==> src/rtl/pattern_buffer_loader.sv <==
// pattern_buffer_loader: serial master framing one pattern-buffer load (ssel/saddr/sclk/sin).
// Optional `PAT_READBACK_EN captures sout into rd_data/rd_valid.
module pattern_buffer_loader #(
  parameter int BUFFER_SIZE  = 32,
  parameter int BUFFER_WIDTH = 8,
  parameter int CLK_DIV      = 2
) (
  input  logic                    clk,
  input  logic                    rst_n,
  input  logic                    start,
  input  logic [2:0]              addr,
  output logic                    busy,
  output logic                    done,
  input  logic [BUFFER_WIDTH-1:0] wr_data,
  input  logic                    wr_valid,
  output logic                    wr_ready,
  output logic                    sclk,
  output logic                    sin,
  output logic                    ssel,
  output logic [2:0]              saddr,
  input  logic                    sout,
  output logic [BUFFER_WIDTH-1:0] rd_data,
  output logic                    rd_valid
);

  localparam int BW = (BUFFER_WIDTH > 1) ? $clog2(BUFFER_WIDTH) : 1;
  localparam int WW = (BUFFER_SIZE > 1) ? $clog2(BUFFER_SIZE) : 1;
  localparam int CW = (CLK_DIV > 1) ? $clog2(CLK_DIV) : 1;

  localparam logic [BW-1:0] BIT_LAST  = BW'(BUFFER_WIDTH - 1);
  localparam logic [WW-1:0] WORD_LAST = WW'(BUFFER_SIZE - 1);
  localparam logic [CW-1:0] CNT_LAST  = CW'(CLK_DIV - 1);

  typedef enum logic [2:0] {
    IDLE,
    SETUP,
    WAIT_WORD,
    SHIFT_LO,
    SHIFT_HI,
    HOLD
  } state_t;

  state_t                  state_q, state_d;
  logic [CW-1:0]           cnt_q, cnt_d;
  logic [BW-1:0]           bit_q, bit_d;
  logic [WW-1:0]           word_q, word_d;
  logic [BUFFER_WIDTH-1:0] shreg_q, shreg_d;
  logic                    sin_q, sin_d;
  logic [2:0]              saddr_q, saddr_d;
  logic                    done_q, done_d;
  logic                    sclk_q, sclk_d;
  logic                    ssel_q, ssel_d;
  logic                    busy_q, busy_d;
  logic                    cnt_last;

  assign cnt_last = (cnt_q == CNT_LAST);

  always_comb begin
    state_d = state_q;
    cnt_d   = cnt_q;
    bit_d   = bit_q;
    word_d  = word_q;
    shreg_d = shreg_q;
    sin_d   = sin_q;
    saddr_d = saddr_q;
    done_d  = 1'b0;
    unique case (state_q)
      IDLE: begin
        if (start) begin
          state_d = SETUP;
          saddr_d = addr;
          cnt_d   = '0;
          bit_d   = '0;
          word_d  = '0;
        end
      end
      SETUP: begin
        if (cnt_last) begin
          state_d = WAIT_WORD;
          cnt_d   = '0;
        end else begin
          cnt_d = cnt_q + 1'b1;
        end
      end
      WAIT_WORD: begin
        if (wr_valid) begin
          shreg_d = wr_data;
          sin_d   = wr_data[BUFFER_WIDTH-1];
          bit_d   = '0;
          cnt_d   = '0;
          state_d = SHIFT_LO;
        end
      end
      SHIFT_LO: begin
        if (cnt_last) begin
          state_d = SHIFT_HI;
          cnt_d   = '0;
        end else begin
          cnt_d = cnt_q + 1'b1;
        end
      end
      SHIFT_HI: begin
        if (cnt_last) begin
          cnt_d = '0;
          // next bit is presented on the same edge sclk falls
          if (bit_q != BIT_LAST) begin
            bit_d   = bit_q + 1'b1;
            shreg_d = shreg_q << 1;
            sin_d   = shreg_d[BUFFER_WIDTH-1];
            state_d = SHIFT_LO;
          end else if (word_q != WORD_LAST) begin
            word_d  = word_q + 1'b1;
            state_d = WAIT_WORD;
          end else begin
            state_d = HOLD;
          end
        end else begin
          cnt_d = cnt_q + 1'b1;
        end
      end
      HOLD: begin
        if (cnt_last) begin
          state_d = IDLE;
          cnt_d   = '0;
          done_d  = 1'b1;
        end else begin
          cnt_d = cnt_q + 1'b1;
        end
      end
      default: state_d = IDLE;
    endcase
    sclk_d = (state_d == SHIFT_HI);
    ssel_d = (state_d != IDLE);
    busy_d = (state_d != IDLE);
  end

  always_ff @(posedge clk) begin
    if (!rst_n) begin
      state_q <= IDLE;
      cnt_q   <= '0;
      bit_q   <= '0;
      word_q  <= '0;
      shreg_q <= '0;
      sin_q   <= 1'b0;
      saddr_q <= '0;
      done_q  <= 1'b0;
      sclk_q  <= 1'b0;
      ssel_q  <= 1'b0;
      busy_q  <= 1'b0;
    end else begin
      state_q <= state_d;
      cnt_q   <= cnt_d;
      bit_q   <= bit_d;
      word_q  <= word_d;
      shreg_q <= shreg_d;
      sin_q   <= sin_d;
      saddr_q <= saddr_d;
      done_q  <= done_d;
      sclk_q  <= sclk_d;
      ssel_q  <= ssel_d;
      busy_q  <= busy_d;
    end
  end

  assign wr_ready = (state_q == WAIT_WORD);
  assign sclk     = sclk_q;
  assign sin      = sin_q;
  assign ssel     = ssel_q;
  assign saddr    = saddr_q;
  assign busy     = busy_q;
  assign done     = done_q;

`ifdef PAT_READBACK_EN
  logic [BUFFER_WIDTH-1:0] cap_q, cap_d;
  logic [BUFFER_WIDTH-1:0] rd_data_q, rd_data_d;
  logic                    rd_valid_q, rd_valid_d;

  // sout sampled in the final cycle of each high phase
  always_comb begin
    cap_d      = cap_q;
    rd_data_d  = rd_data_q;
    rd_valid_d = 1'b0;
    if (state_q == SHIFT_HI && cnt_last) begin
      cap_d = {cap_q[BUFFER_WIDTH-2:0], sout};
      if (bit_q == BIT_LAST) begin
        rd_data_d  = cap_d;
        rd_valid_d = 1'b1;
      end
    end
  end

  always_ff @(posedge clk) begin
    if (!rst_n) begin
      cap_q      <= '0;
      rd_data_q  <= '0;
      rd_valid_q <= 1'b0;
    end else begin
      cap_q      <= cap_d;
      rd_data_q  <= rd_data_d;
      rd_valid_q <= rd_valid_d;
    end
  end

  assign rd_data  = rd_data_q;
  assign rd_valid = rd_valid_q;
`else
  logic sout_unused;
  assign sout_unused = sout;
  assign rd_data     = '0;
  assign rd_valid    = 1'b0;
`endif

endmodule
==> config.mk <==
export PLATFORM = asap7
export DESIGN_NAME = pattern_buffer_loader
export DESIGN_NICKNAME = d
export VERILOG_FILES = /design/src/rtl/pattern_buffer_loader.sv
export SDC_FILE = /design/constraint.sdc
export NUM_CORES = 1
export LEC_CHECK = 0
export BUFFER_PORTS_ARGS = -buffer_cell BUFx2_ASAP7_75t_R
export CORE_UTILIZATION = 50
export CORNER = WC
export DETAILED_ROUTE_END_ITERATION = 10
export MAX_ROUTING_LAYER = M5
export PLACE_DENSITY = 0.77
export SLEW_MARGIN = 0
export SYNTH_ARGS = -nofsm -noshare
export SYNTH_HDL_FRONTEND = slang
export SYNTH_SLANG_ARGS = --single-unit
export TNS_END_PERCENT = 1
==> constraint.sdc <==
# times in ps, capacitances in fF
create_clock -name clk -period 389 [get_ports clk]
set_input_delay 77.8 -clock clk [delete_from_list [all_inputs] [get_ports clk]]
set_output_delay 77.8 -clock clk [all_outputs]
set_load 3 [all_outputs]
==> asap7_excerpts/config.mk <==
# Some lines of asap7/config.mk
# The design's config.mk overrides what is set with ?=.
export DONT_USE_CELLS          = *x1p*_ASAP7* *xp*_ASAP7*
export DONT_USE_CELLS          += SDF* ICG*
export PLACE_DENSITY ?= 0.60
export MIN_ROUTING_LAYER       ?= M2
export MIN_CLK_ROUTING_LAYER   ?= M4
export MAX_ROUTING_LAYER       ?= M7
==> asap7_excerpts/tech.lef <==
# Some lines of asap7/lef/asap7_tech_1x_201209.lef
LAYER M1
  TYPE ROUTING ;
  DIRECTION VERTICAL ;
  PITCH 0.036 ;
  WIDTH 0.018 ;
END M1
LAYER M2
  TYPE ROUTING ;
  DIRECTION HORIZONTAL ;
  WIDTH 0.018 ;
  PITCH 0.045 0.036 ;
END M2
LAYER M3
  TYPE ROUTING ;
  DIRECTION VERTICAL ;
  PITCH 0.036 ;
  WIDTH 0.018 ;
END M3
LAYER M4
  TYPE ROUTING ;
  DIRECTION HORIZONTAL ;
  PITCH 0.048 ;
  WIDTH 0.024 ;
END M4
LAYER M5
  TYPE ROUTING ;
  DIRECTION VERTICAL ;
  PITCH 0.048 ;
  WIDTH 0.024 ;
END M5
LAYER M6
  TYPE ROUTING ;
  DIRECTION HORIZONTAL ;
  PITCH 0.064 ;
  WIDTH 0.032 ;
END M6
LAYER M7
  TYPE ROUTING ;
  DIRECTION VERTICAL ;
  PITCH 0.064 ;
  WIDTH 0.032 ;
  TYPE ROUTING ;
  DIRECTION VERTICAL ;
END M7
# Some lines of asap7/lef/asap7sc7p5t_28_R_1x_220121a.lef
SITE asap7sc7p5t
  CLASS CORE ;
  SIZE 0.054 BY 0.270 ;
END asap7sc7p5t
==> asap7_excerpts/setRC.tcl <==
# Some lines of asap7/setRC.tcl
# kohm/um and fF/um, for estimates until the routed wires are extracted.
set_layer_rc -layer M2 -resistance 4.62311E-02 -capacitance 1.84542E-01
set_layer_rc -layer M3 -resistance 3.63251E-02 -capacitance 1.53955E-01
set_layer_rc -layer M4 -resistance 2.03083E-02 -capacitance 1.89434E-01
set_layer_rc -layer M5 -resistance 1.93005E-02 -capacitance 1.71593E-01
set_layer_rc -layer M6 -resistance 1.18619E-02 -capacitance 1.76146E-01
set_layer_rc -layer M7 -resistance 1.25311E-02 -capacitance 1.47030E-01
set_wire_rc -signal -resistance 3.23151E-02 -capacitance 1.73323E-01
set_wire_rc -clock -resistance 5.13971E-02 -capacitance 1.44549E-01
==> asap7_excerpts/cells.lib <==
/* Parts of the Liberty data used for synthesis and timing (excerpt, values as in the source).
   Cells: for some kinds of gate, the type with the most instances after synthesis (run 1). It also
   covers part of the worst setup path after synthesis (run 1). Delay tables are given for some arcs
   of that path. Where several tables fit an arc's edges, the slowest sets its delay; tables that
   set no delay on this path are left out. All files have the units and conditions of the first.
   Other cells, attributes and tables are omitted. */
/* asap7/lib/NLDM/asap7sc7p5t_INVBUF_RVT_SS_nldm_220122.lib.gz */
library (asap7sc7p5t_INVBUF_RVT_SS_nldm_211120) {
  delay_model : table_lookup;
  capacitive_load_unit (1,ff);
  leakage_power_unit : "1pW";
  time_unit : "1ps";
  voltage_unit : "1V";
  nom_temperature : 100;
  nom_voltage : 0.63;
  operating_conditions (PVT_0P63V_100C) {
    process : 1;
    temperature : 100;
    voltage : 0.63;
  }
  cell (BUFx2_ASAP7_75t_R) {
    area : 0.0729;
    leakage_power () {
      value : 1885.9;
    }
    pin (Y) {
      direction : output;
      function : "A";
    }
    pin (A) {
      direction : input;
      capacitance : 0.5065;
    }
  }
  cell (INVx1_ASAP7_75t_R) {
    area : 0.04374;
    leakage_power () {
      value : 707.158;
    }
    pin (Y) {
      direction : output;
      function : "!A";
    }
    pin (A) {
      direction : input;
      capacitance : 0.578766;
    }
  }
}
/* asap7/lib/NLDM/asap7sc7p5t_OA_RVT_SS_nldm_211120.lib.gz */
library (asap7sc7p5t_OA_RVT_SS_nldm_211120) {
  lu_table_template (delay_template_7x7_x1) {
    variable_1 : input_net_transition;
    variable_2 : total_output_net_capacitance;
  }
  cell (OA211x2_ASAP7_75t_R) {
    area : 0.11664;
    pin (Y) {
      direction : output;
      function : "(A1 * B * C) + (A2 * B * C)";
      timing () {
        related_pin : "B";
        timing_sense : positive_unate;
        timing_type : combinational;
        when : "(A1 * A2 * C)";
        cell_fall (delay_template_7x7_x1) {
          index_1 ("5, 10, 20, 40, 80, 160, 320");
          index_2 ("1.44, 2.88, 5.76, 11.52, 23.04, 46.08, 92.16");
          values ( \
            "52.6754, 58.8834, 68.6641, 84.8274, 114.046, 170.411, 282.341", \
            "54.3689, 60.5942, 70.3764, 86.6268, 115.854, 172.225, 284.156", \
            "57.5715, 63.7942, 73.5612, 89.8033, 119.07, 175.448, 287.356", \
            "64.5959, 70.8144, 80.6286, 96.8584, 126.142, 182.533, 294.458", \
            "79.7972, 85.8514, 95.6142, 111.83, 141.093, 197.478, 309.389", \
            "105.545, 112.206, 122.343, 138.857, 168.102, 224.511, 336.308", \
            "141.372, 148.87, 160.256, 177.742, 207.79, 264.297, 376.009" \
          );
        }
      }
    }
    pin (A1) {
      direction : input;
      capacitance : 0.452518;
    }
    pin (A2) {
      direction : input;
      capacitance : 0.481403;
    }
    pin (B) {
      direction : input;
      capacitance : 0.364942;
    }
    pin (C) {
      direction : input;
      capacitance : 0.375156;
    }
  }
}
/* asap7/lib/NLDM/asap7sc7p5t_SEQ_RVT_SS_nldm_220123.lib */
library (asap7sc7p5t_SEQ_RVT_SS_nldm_220123) {
  cell (DFFHQNx1_ASAP7_75t_R) {
    area : 0.2916;
    leakage_power () {
      value : 3148.24;
    }
    pin (QN) {
      direction : output;
      function : "IQN";
    }
    pin (CLK) {
      direction : input;
      capacitance : 0.446638;
    }
    pin (D) {
      direction : input;
      capacitance : 0.524726;
    }
    ff (IQN,IQNN) {
      clocked_on : "CLK";
      next_state : "!D";
    }
  }
}
/* asap7/lib/NLDM/asap7sc7p5t_SIMPLE_RVT_SS_nldm_211120.lib.gz */
library (asap7sc7p5t_SIMPLE_RVT_SS_nldm_211120) {
  lu_table_template (delay_template_7x7_x1) {
    variable_1 : input_net_transition;
    variable_2 : total_output_net_capacitance;
  }
  cell (AND2x4_ASAP7_75t_R) {
    area : 0.1458;
    pin (Y) {
      direction : output;
      function : "(A * B)";
      timing () {
        related_pin : "B";
        timing_sense : positive_unate;
        timing_type : combinational;
        cell_rise (delay_template_7x7_x1) {
          index_1 ("5, 10, 20, 40, 80, 160, 320");
          index_2 ("2.88, 5.76, 11.52, 23.04, 46.08, 92.16, 184.32");
          values ( \
            "26.8267, 32.4582, 42.4142, 61.3211, 98.4375, 172.419, 320.212", \
            "28.371, 33.9928, 43.9533, 62.8167, 99.9406, 173.908, 321.657", \
            "31.7077, 37.3114, 47.2811, 66.1384, 103.271, 177.245, 324.986", \
            "37.8685, 43.4613, 53.421, 72.3077, 109.435, 183.454, 331.225", \
            "46.6679, 52.425, 62.5623, 81.5753, 118.725, 192.673, 340.453", \
            "58.7975, 64.7971, 75.0238, 94.0764, 131.304, 205.325, 353.032", \
            "74.5627, 81.2622, 91.7229, 110.684, 147.715, 221.954, 369.944" \
          );
        }
      }
    }
    pin (A) {
      direction : input;
      capacitance : 0.952813;
    }
    pin (B) {
      direction : input;
      capacitance : 0.914873;
    }
  }
}
# Use of the excerpt's cells after synthesis (run 1)
# synth_cell_usage
cell	n	area_um2
BUFx2	28	2.041
INVx1	27	1.181
DFFHQNx1	26	7.582
OA211x2	12	1.400
AND2x4	1	0.146
other types (26)	110	11.168
all cells	204	23.518

# Worst setup path after synthesis (run 1), arc by arc
# OpenSTA, ideal clock, no wires.
# synth_path_start
kind	reg2reg
launch_clock_arrival_ps	0.0
# synth_arcs
cell	pins	edge_in_out	input_slew_ps	load_cap_fF	arc_delay_ps	t_out_ps
DFFHQNx1	CLK -> QN	rise -> rise	0.0	1.12	71.3	71.3
BUFx6f	A -> Y	rise -> rise	34.2	5.97	34.7	106.1
AND2x4	B -> Y	rise -> rise	20.9	2.99	32.2	138.3
AND3x2	C -> Y	rise -> rise	19.0	2.57	49.8	188.0
AO21x1	A2 -> Y	rise -> rise	30.8	1.12	35.1	223.2
BUFx6f	A -> Y	rise -> rise	23.3	6.80	32.1	255.3
BUFx12f	A -> Y	rise -> rise	22.4	6.18	27.5	282.8
NAND2x1	A -> Y	rise -> fall	14.7	0.36	11.6	294.5
OA211x2	B -> Y	fall -> fall	13.8	1.12	54.2	348.7
BUFx6f	A -> Y	fall -> fall	22.9	0.52	27.0	375.7
# synth_path_end
arrival_ps	375.7
t_required_ps	381.1
slack_ps	5.4

==> results of run 1 <==
cells in the final DEF, fill, tap and decap left out, types with 9 or more instances in the layout:
cell type	netlist	routed
AO21x1	12	12
AND2x2	9	9
BUFx2	28	41
NAND2x1	11	10
OA21x2	11	11
AND3x1	15	15
TIELOx1	1	9
OA211x2	12	12
DFFHQNx1	26	26
INVx1	27	26
worst max path at each step:
stage / startpoint / to / slack [ps]
finish: state_q[1]$_SDFF_PN0_ / wr_ready / 12
global route: state_q[1]$_SDFF_PN0_ / wr_ready / -3
CTS: state_q[1]$_SDFF_PN0_ / shreg_q[5]$_SDFFE_PN0P_ / 0.6
detailed placement: state_q[1]$_SDFF_PN0_ / shreg_q[5]$_SDFFE_PN0P_ / 7
global placement: state_q[1]$_SDFF_PN0_ / shreg_q[3]$_SDFFE_PN0P_ / 11
floorplan: state_q[1]$_SDFF_PN0_ / shreg_q[4]$_SDFFE_PN0P_ / 5
routing by layer:
metal / track usage / vias up / routed length [µm]
M6: - / 0 / 0
M4: 0.0148 / 24 / 27
M2: 0.141 / 895 / 148
M1: - / 712 / -
M7: - / - / 0
M5: 0.0199 / 0 / 18
M3: 0.138 / 79 / 205
critical path, cell delays in order (launching register included):
cell      delay [ps]
DFFHQNx1         102
BUFx6f            40
INVx6             15
AND3x1            37
BUFx3             31
kinds of logic (layout without fill, tap and decap cells):
logic type	after synthesis	count (layout)	share of synthesized area
AOI/OAI and AO/OA	55	55	0.261
xor gates and xnor gates	1	1	0.00682
buffers and inverters	63	79	0.182
DFF	26	26	0.322
other	1	9	0.00186
and+or+nand+nor	58	58	0.226
power by group through the flow:
stage / combinational, W / clock (W) / sequential, W
after floorplan: 0.0000281 / 0 / 0.0000689
after global placement: 0.0000298 / 0 / 0.0000693
after detailed placement: 0.0000300 / 0 / 0.0000693
after CTS: 0.0000307 / 0.0000289 / 0.0000668
after global routing: 0.0000339 / 0.0000306 / 0.0000669
final: 0.0000323 / 0.0000285 / 0.0000667
per-stage QoR:
| stage | total power, W | instances | hold slack, ps | setup WS [ps] |
|---|---|---|---|---|
| floorplan | 0.0000970 | 212 | 110 | 5.41 |
| global placement | 0.0000992 | 268 | 112 | 11.2 |
| detailed placement | 0.0000994 | 268 | 114 | 6.54 |
| CTS | 0.000126 | 273 | 39.5 | 0.597 |
| global route | 0.000131 | 278 | 36.7 | -3.39 |
| finish | 0.000128 | 278 | 38.7 | 11.8 |
flip-flops by register name, indices dropped and copies added (netlist names):
| register | cells |
|---|---|
| bit_q | 3 |
| busy | 1 |
| cnt_last | 1 |
| done | 1 |
| saddr | 3 |
| sclk | 1 |
| shreg_q | 7 |
| sin | 1 |
| state_q | 3 |
| word_q | 5 |
cell type report:
cell class,instances,area (µm²)
Inverter,29,1.37
Fill cell,261,19.4
Clock buffer,4,0.335
Multi-Input combinational cell,114,11.8
Sequential cell,26,7.58
Tie cell,9,0.394
Timing Repair Buffer,46,3.59
Tap cell,50,1.46
what timing repair did:
| item | 4_1_cts | 5_1_grt |
|---|---|---|
| gates resized for setup | 6 | 10 |
| setup buffers | 1 | 5 |
| pin swaps | 0 | 1 |
| gates cloned | 0 | 0 |
| endpoints found under the setup margin | 6 | 11 |
==> flow_summary.json, run 1 <==
{
  "grt_max_degree": 31,
  "h-tree-depth": 1,
  "antenna_cells": 0,
  "port-buffer-count": 23,
  "antenna_left": 0,
  "status": "completed",
  "r2r-start": "state_q[0]$_SDFF_PN0_",
  "clock-root-buffer": "BUFx2",
  "finalWorstPathRequiredPeriod_ps": 377,
  "synth_ff_type": "DFFHQNx1",
  "ios": 34,
  "clkTransAtPathRegs_ps": 71,
  "finalSetupViolCount": 0,
  "p_comb_frac": 0.253,
  "hold_path.class": "in2reg",
  "reg2reg_slack_ps": 15,
  "cts_tree": "done",
  "ctsHoldBuffers": 0,
  "drc": 0,
  "maxCapViolations": 0,
  "tns_ps": 0,
  "critPathArrivalTime_ps": 299,
  "totalWireLength_um": 399,
  "core_area_um2": 45.9,
  "synth_area_leaders": "DFFHQNx1 (32%), BUFx2 (8.7%), OA211x2 (6.0%)",
  "cp.required_ps": 311,
  "worstMarginPinSlew_ps": 143,
  "nets": 245,
  "grt_pass1_wl_um": 684,
  "path_class": "reg2out",
  "ys_ff_latch": 26,
  "clk_latency_ps": 76,
  "syn_to_final_growth_pct": 12.7,
  "whs_path_depth": 2,
  "rsz0062_at_grt": "true",
  "placed_area_um2": 25.3,
  "yosys_warnings": 1,
  "seq_area_frac_synth": 0.322,
  "syn_area_um2": 23.5,
  "grt_use_total": 0.0846,
  "p_leak_nw": 338,
  "routed-via-count": 1710,
  "yosys.cell_count.top_type": "BUFx2",
  "power_density_nw_per_um2": 4810,
  "die_w_um": 8.86,
  "synth.top_cell.area_share": 0.322,
  "final_util": 0.577,
  "swShare": 0.288,
  "die_area_um2": 78.5,
  "cts-buffers-inserted": 3,
  "grt-ovfl-total": 0,
  "max_clock_freq_ghz": 2.65,
  "synthArstFlopShare": 0,
  "grt_pass1_vias": 1642,
  "drtPass1Iterations": 4,
  "synth_common_cells": "BUFx2 (28), INVx1 (27), DFFHQNx1 (26)",
  "place.gp.congestion": 0.528,
  "clock_sinks": 26,
  "fin_crit_sh": 0.970,
  "fp.dieH_um": 8.86,
  "hpwl_um": 302,
  "irDropWorstVdd_uv": 1210,
  "initial_core_util": 0.512,
  "synth.avg_cell_area_um2": 0.115,
  "p_clk_frac": 0.224,
  "maxSlewViolCount": 0,
  "clock_skew_ps": 8.86,
  "syn_inst": 204,
  "relSlewSlack": 0.552,
  "rows": 25,
  "internal_power_w": 0.0000905,
  "r2r_cells": 6,
  "wl_per_cell_um": 1.44,
  "start_kind": "flip-flop",
  "sequentialPowerShare": 0.523,
  "hold_start": "addr[0]",
  "synth.distinct_cells": 31,
  "drive_gt1_frac": 0.404,
  "drtIter0Drc": 46,
  "critPathMaxFanout": 8,
  "r2r-end": "sclk$_SDFF_PN0_",
  "vias_per_cell": 6.15,
  "end_kind": "output port",
  "hold_viol": 0,
  "post-route-cell-area_um2": 26.5,
  "switchingPower_w": 0.0000367,
  "cts_max_path_buffers": 2,
  "synth_top_cell_by_area": "DFFHQNx1",
  "holdPathEnd": "saddr[0]$_SDFFE_PN0P_"
}
(Power assumes the default switching activity.)
==> run 2, diff against run 1 <==
--- a/config.mk
+++ b/config.mk
@@ -5,12 +5,13 @@
 export SDC_FILE = /design/constraint.sdc
 export NUM_CORES = 1
 export LEC_CHECK = 0
-export BUFFER_PORTS_ARGS = -buffer_cell BUFx2_ASAP7_75t_R
+export BUFFER_PORTS_ARGS = -buffer_cell BUFx4_ASAP7_75t_R
 export CORE_UTILIZATION = 50
 export CORNER = WC
 export DETAILED_ROUTE_END_ITERATION = 10
 export MAX_ROUTING_LAYER = M5
 export PLACE_DENSITY = 0.77
+export SKIP_LAST_GASP = 1
 export SLEW_MARGIN = 0
 export SYNTH_ARGS = -nofsm -noshare
 export SYNTH_HDL_FRONTEND = slang
==> run 2 against run 1 <==
  * Sequential power about the same
  * Critical endpoint is now sclk$_SDFF_PN0_
  * Utilization increased by 0.95 points
  * Register-to-register slack got worse by 10 ps
  * Largest cell class unchanged
  * Setup slack got worse by 7.0 ps
  * Critical path depth increased by 3
==> flow_summary.json, run 2 (same netlist as run 1, synthesis figures left out) <==
{
  "hold_path.class": "in2reg",
  "grt_pass1_vias": 1539,
  "p_leak_nw": 354,
  "status": "completed",
  "h-tree-depth": 1,
  "grt_use_total": 0.0805,
  "die_w_um": 8.86,
  "wl_m2_um": 149,
  "critPathMaxFanout": 6,
  "critPathArrivalTime_ps": 445,
  "antenna_left": 0,
  "largest_reg_flops": 7,
  "clk_latency_ps": 77,
  "max_clock_freq_ghz": 2.60,
  "p_clk_frac": 0.208,
  "critPathBufInv": 2,
  "nets": 241,
  "rsz0062_at_grt": "true",
  "end_kind": "flip-flop",
  "final_cell_mix": "INVx1 (27), DFFHQNx1 (26), BUFx4 (22)",
  "hpwl_um": 289,
  "hold_ws_ps": 48.5,
  "tns_ps": 0,
  "regMostFlops": "shreg_q",
  "grt_pass1_wl_um": 642,
  "cts-buffers-inserted": 3,
  "swShare": 0.292,
  "grt_max_degree": 31,
  "ios": 34,
  "maxSlewViolCount": 0,
  "fp.dieH_um": 8.86,
  "totalWireLength_um": 391,
  "core_area_um2": 45.9,
  "clock-root-buffer": "BUFx2",
  "routed-via-count": 1699,
  "clock_skew_ps": 9.92,
  "ctsHoldBuffers": 0,
  "drc": 0,
  "rows": 25,
  "cp_cell_sequence": "BUFx6f, BUFx2, AND2x2, AO211x2, AO32x1, OR3x1, NOR2x1",
  "finalWorstPathRequiredPeriod_ps": 384,
  "switchingPower_w": 0.0000373,
  "syn_to_final_growth_pct": 14.6,
  "drtPass1Iterations": 4,
  "cts_max_path_buffers": 2,
  "irDropWorstVdd_uv": 1320,
  "drive_gt1_frac": 0.388,
  "p_comb_frac": 0.269,
  "fin_crit_sh": 0.988,
  "path_class": "reg2reg",
  "sequentialPowerShare": 0.524,
  "relSlewSlack": 0.664,
  "layout_commonest_cell": "INVx1",
  "wl_per_cell_um": 1.43,
  "cp.required_ps": 450,
  "power_density_nw_per_um2": 4740,
  "cts_tree": "done",
  "grt-ovfl-total": 0,
  "clock_sinks": 26,
  "drtIter0Drc": 36,
  "reg.largest.list": "shreg_q x7, word_q x5",
  "wl_m4_um": 29,
  "clkTransAtPathRegs_ps": 74,
  "start_kind": "flip-flop",
  "initial_core_util": 0.512,
  "hold_viol": 0,
  "place.gp.congestion": 0.499,
  "worstMarginPinSlew_ps": 107,
  "slowest_stage": "DFFHQNx1",
  "dpl_worst_slack_ps": 12.4,
  "internal_power_w": 0.0000900,
  "antenna_cells": 0,
  "die_area_um2": 78.5,
  "m3WireLength_um": 192,
  "vias_per_cell": 6.20,
  "critPathMaxStageDelay_ps": 101,
  "finalSetupViolCount": 0,
  "maxCapViolations": 0,
  "port-buffer-count": 23,
  "crit_family": "simple AND/OR/NAND/NOR gates",
  "finalWorstSetupSlack_ps": 4.72
}
## run 2: cell types whose count changed in the layout (fill, tap and decap cells not counted), moves of 2 or more
cell / before / now
BUFx6f: 2 / 4
BUFx2: 41 / 16
BUFx3: 6 / 2
BUFx4: 0 / 22
## run 2: per-layer routing
layer  part of all wire  track usage  vias up
M4                0.074       0.0132       24
M3                 0.49        0.123       94
M6                    0            -        0
M7                    0            -        -
M2                 0.38        0.140      877
M5                0.051       0.0249        0
M1                    -            -      704
## run 2: power by group through the flow
stage | registers [W] | logic (W) | clock network, W
floorplan | 0.0000689 | 0.0000281 | 0
global placement | 0.0000694 | 0.0000318 | 0
detailed placement | 0.0000694 | 0.0000320 | 0
CTS | 0.0000668 | 0.0000326 | 0.0000269
global route | 0.0000670 | 0.0000359 | 0.0000281
finish | 0.0000668 | 0.0000343 | 0.0000265
## run 2: worst paths after layout
kind	slack (ps)	depth (start not counted)	end	startpoint
worst min-delay path	49	2	saddr[1]$_SDFFE_PN0P_	addr[1]
worst min register to register	112	2	shreg_q[1]$_SDFFE_PN0P_	shreg_q[1]$_SDFFE_PN0P_
worst max-delay path	5	7	sclk$_SDFF_PN0_	state_q[1]$_SDFF_PN0_
worst max register to register	5	7	sclk$_SDFF_PN0_	state_q[1]$_SDFF_PN0_
## run 2: final cells by class
type	count	area, µm²
tie cells	9	0.394
fillers	279	19.0
multi-input cells	114	11.8
inverters	29	1.34
flip-flops and latches	26	7.58
clock inverters	1	0.0729
repair buffers	42	4.07
well taps	50	1.46
clock buffers	3	0.219
## run 2: timing repair
action                     4_1_cts  5_1_grt
setup endpoints to repair        1        9
pin swaps                        0        2
gates resized for setup          4        8
gates cloned                     0        1
setup buffers                    1        4
## run 2: through the flow
step,power [W],instance area [µm²],util,cells
final,0.000128,26.9,0.587,274
after global routing,0.000131,26.9,0.587,274
after CTS,0.000126,26.3,0.573,269
after detailed placement,0.000101,25.8,0.563,264
after global placement,0.000101,25.8,0.563,264
after floorplan,0.0000970,23.9,-,212
==> run 3, diff against run 2 <==
--- a/config.mk
+++ b/config.mk
@@ -6,11 +6,12 @@
 export NUM_CORES = 1
 export LEC_CHECK = 0
 export BUFFER_PORTS_ARGS = -buffer_cell BUFx4_ASAP7_75t_R
-export CORE_UTILIZATION = 50
+export CORE_UTILIZATION = 41
 export CORNER = WC
+export CTS_BUF_LIST = BUFx2_ASAP7_75t_R
 export DETAILED_ROUTE_END_ITERATION = 10
 export MAX_ROUTING_LAYER = M5
-export PLACE_DENSITY = 0.77
+export PLACE_DENSITY = 0.66
 export SKIP_LAST_GASP = 1
 export SLEW_MARGIN = 0
 export SYNTH_ARGS = -nofsm -noshare
==> run 3 against run 2 <==
  * Hold slack lost 2.5 ps
  * Clock skew shrank 0.49 ps
  * Highest routed layer unchanged
  * Non-clock buffer count grew 9
  * Setup slack lost 3.5 ps
  * Via count grew 3.8%
  * Power grew 2.2%
  * Wire length grew 10%
  * Global-route usage shrank 0.60 points
  * Clock-buffer cell count is the same
  * Register-to-register slack lost 3 ps
  * Critical endpoint unchanged
==> flow_summary.json, run 3 (same netlist as run 1, synthesis figures left out) <==
{
  "p_leak_nw": 382,
  "hold_path.class": "in2reg",
  "clock_sinks": 26,
  "final_util": 0.510,
  "r2r-end": "sclk$_SDFF_PN0_",
  "clock-root-buffer": "BUFx2",
  "antenna_cells": 0,
  "vias_per_cell": 6.14,
  "worstMarginPinSlew_ps": 103,
  "largest_reg_flops": 7,
  "grt_pass1_wl_um": 679,
  "start_kind": "flip-flop",
  "r2r-start": "state_q[1]$_SDFF_PN0_",
  "layout_commonest_cell": "INVx1",
  "maxSlewViolCount": 0,
  "sequentialPowerShare": 0.512,
  "fp.dieH_um": 9.57,
  "totalWireLength_um": 430,
  "r2r_cells": 7,
  "p_comb_frac": 0.277,
  "dpl_worst_slack_ps": 13.9,
  "end_kind": "flip-flop",
  "ctsHoldBuffers": 0,
  "holdPathEnd": "saddr[0]$_SDFFE_PN0P_",
  "critPathMaxFanout": 7,
  "antenna_left": 0,
  "ios": 34,
  "hold_ws_ps": 46.0,
  "finalWorstPathRequiredPeriod_ps": 388,
  "clkTransAtPathRegs_ps": 77,
  "reg.largest.list": "shreg_q x7, word_q x5",
  "drtIter0Drc": 25,
  "grt_pass1_vias": 1627,
  "syn_to_final_growth_pct": 18.7,
  "swShare": 0.298,
  "cp.required_ps": 446,
  "max_clock_freq_ghz": 2.58,
  "path_class": "reg2reg",
  "finalSetupViolCount": 0,
  "wl_per_cell_um": 1.50,
  "clk_latency_ps": 79,
  "whs_path_depth": 2,
  "core_area_um2": 54.7,
  "hpwl_um": 307,
  "drive_gt1_frac": 0.416,
  "total_power_w": 0.000130,
  "rows": 27,
  "grt-ovfl-total": 0,
  "irDropWorstVdd_uv": 1250,
  "fillCellCount": 316,
  "rsz0062_at_grt": "true",
  "cts-buffers-inserted": 3,
  "fin_crit_sh": 0.997,
  "routed-via-count": 1763,
  "p_clk_frac": 0.211,
  "drc": 0,
  "hold_viol": 0,
  "internal_power_w": 0.0000912,
  "port-buffer-count": 23,
  "clock_skew_ps": 9.43,
  "hold_start": "addr[0]",
  "drtPass1Iterations": 2,
  "final_cell_mix": "INVx1 (27), DFFHQNx1 (26), BUFx4 (22)",
  "critPathArrivalTime_ps": 445,
  "grt_use_total": 0.0745,
  "h-tree-depth": 1,
  "status": "completed",
  "cts_max_path_buffers": 2,
  "reg2reg_slack_ps": 1,
  "place.gp.congestion": 0.543,
  "switchingPower_w": 0.0000388,
  "maxCapViolations": 0,
  "power_density_nw_per_um2": 4670,
  "regMostFlops": "shreg_q",
  "nets": 250,
  "grt_max_degree": 31,
  "initial_core_util": 0.430,
  "die_w_um": 9.57,
  "finalWorstSetupSlack_ps": 1.23,
  "die_area_um2": 91.6,
  "relSlewSlack": 0.679,
  "cts_tree": "done"
}
==> run 3: layer usage <==
metal | share of wire | GRT usage | wire (µm)
M2 | 0.37 | 0.118 | 160
M3 | 0.53 | 0.123 | 226
M4 | 0.060 | 0.0152 | 26
M5 | 0.040 | 0.0187 | 17
M6 | 0 | - | 0
M7 | 0 | - | 0
==> run 3: timing repair <==
item | 4_1_cts | 5_1_grt
gates resized for setup | 7 | 15
pin swaps | 0 | 4
setup buffers | 3 | 9
cloned | 0 | 1
endpoints found under the setup margin | 1 | 14
==> run 3: cell type report <==
cell class	count	area, µm²	area share
Sequential cell	26	7.58	0.272
Multi-Input combinational cell	114	11.8	0.423
Tie cell	9	0.394	0.0141
Clock inverter	1	0.0729	0.00261
Timing Repair Buffer	51	4.90	0.175
Tap cell	54	1.57	0.0564
Clock buffer	3	0.219	0.00783
Inverter	29	1.36	0.0486
==> run 3: critical path, stage by stage, from the launching register on <==
cell and delay (ps):
DFFHQNx1 104, BUFx6f 39, BUFx4f 33, AND2x2 35
AO211x2 35, AO32x1 50, OR3x1 52, NOR2x1 18
==> run 3: power groups by stage <==
stage	clock network, W	registers [W]	logic [W]
after floorplan	0	0.0000689	0.0000281
after global placement	0	0.0000693	0.0000318
after detailed placement	0	0.0000694	0.0000319
after CTS	0.0000279	0.0000668	0.0000327
after global routing	0.0000293	0.0000670	0.0000378
final	0.0000275	0.0000668	0.0000362
==> run 3: per-stage QoR <==
step / TNS [ps] / std cells / cell area (µm²)
2_1_floorplan: 0 / 212 / 23.9
3_3_place_gp: 0 / 270 / 26.0
3_5_place_dp: 0 / 270 / 26.0
4_1_cts: -11.4 / 277 / 26.6
5_1_grt: -19.1 / 287 / 27.9
6_report: 0 / 287 / 27.9
==> run 3: worst max path at each step <==
| stage | start | end | cells past startpoint |
|---|---|---|---|
| floorplan | state_q[1]$_SDFF_PN0_ | shreg_q[4]$_SDFFE_PN0P_ | 9 |
| global route | state_q[1]$_SDFF_PN0_ | sclk$_SDFF_PN0_ | 7 |
| global placement | state_q[1]$_SDFF_PN0_ | shreg_q[2]$_SDFFE_PN0P_ | 7 |
| detailed placement | state_q[1]$_SDFF_PN0_ | shreg_q[4]$_SDFFE_PN0P_ | 7 |
| CTS | state_q[1]$_SDFF_PN0_ | sin$_SDFFE_PN0P_ | 7 |
| finish | state_q[1]$_SDFF_PN0_ | sclk$_SDFF_PN0_ | 7 |
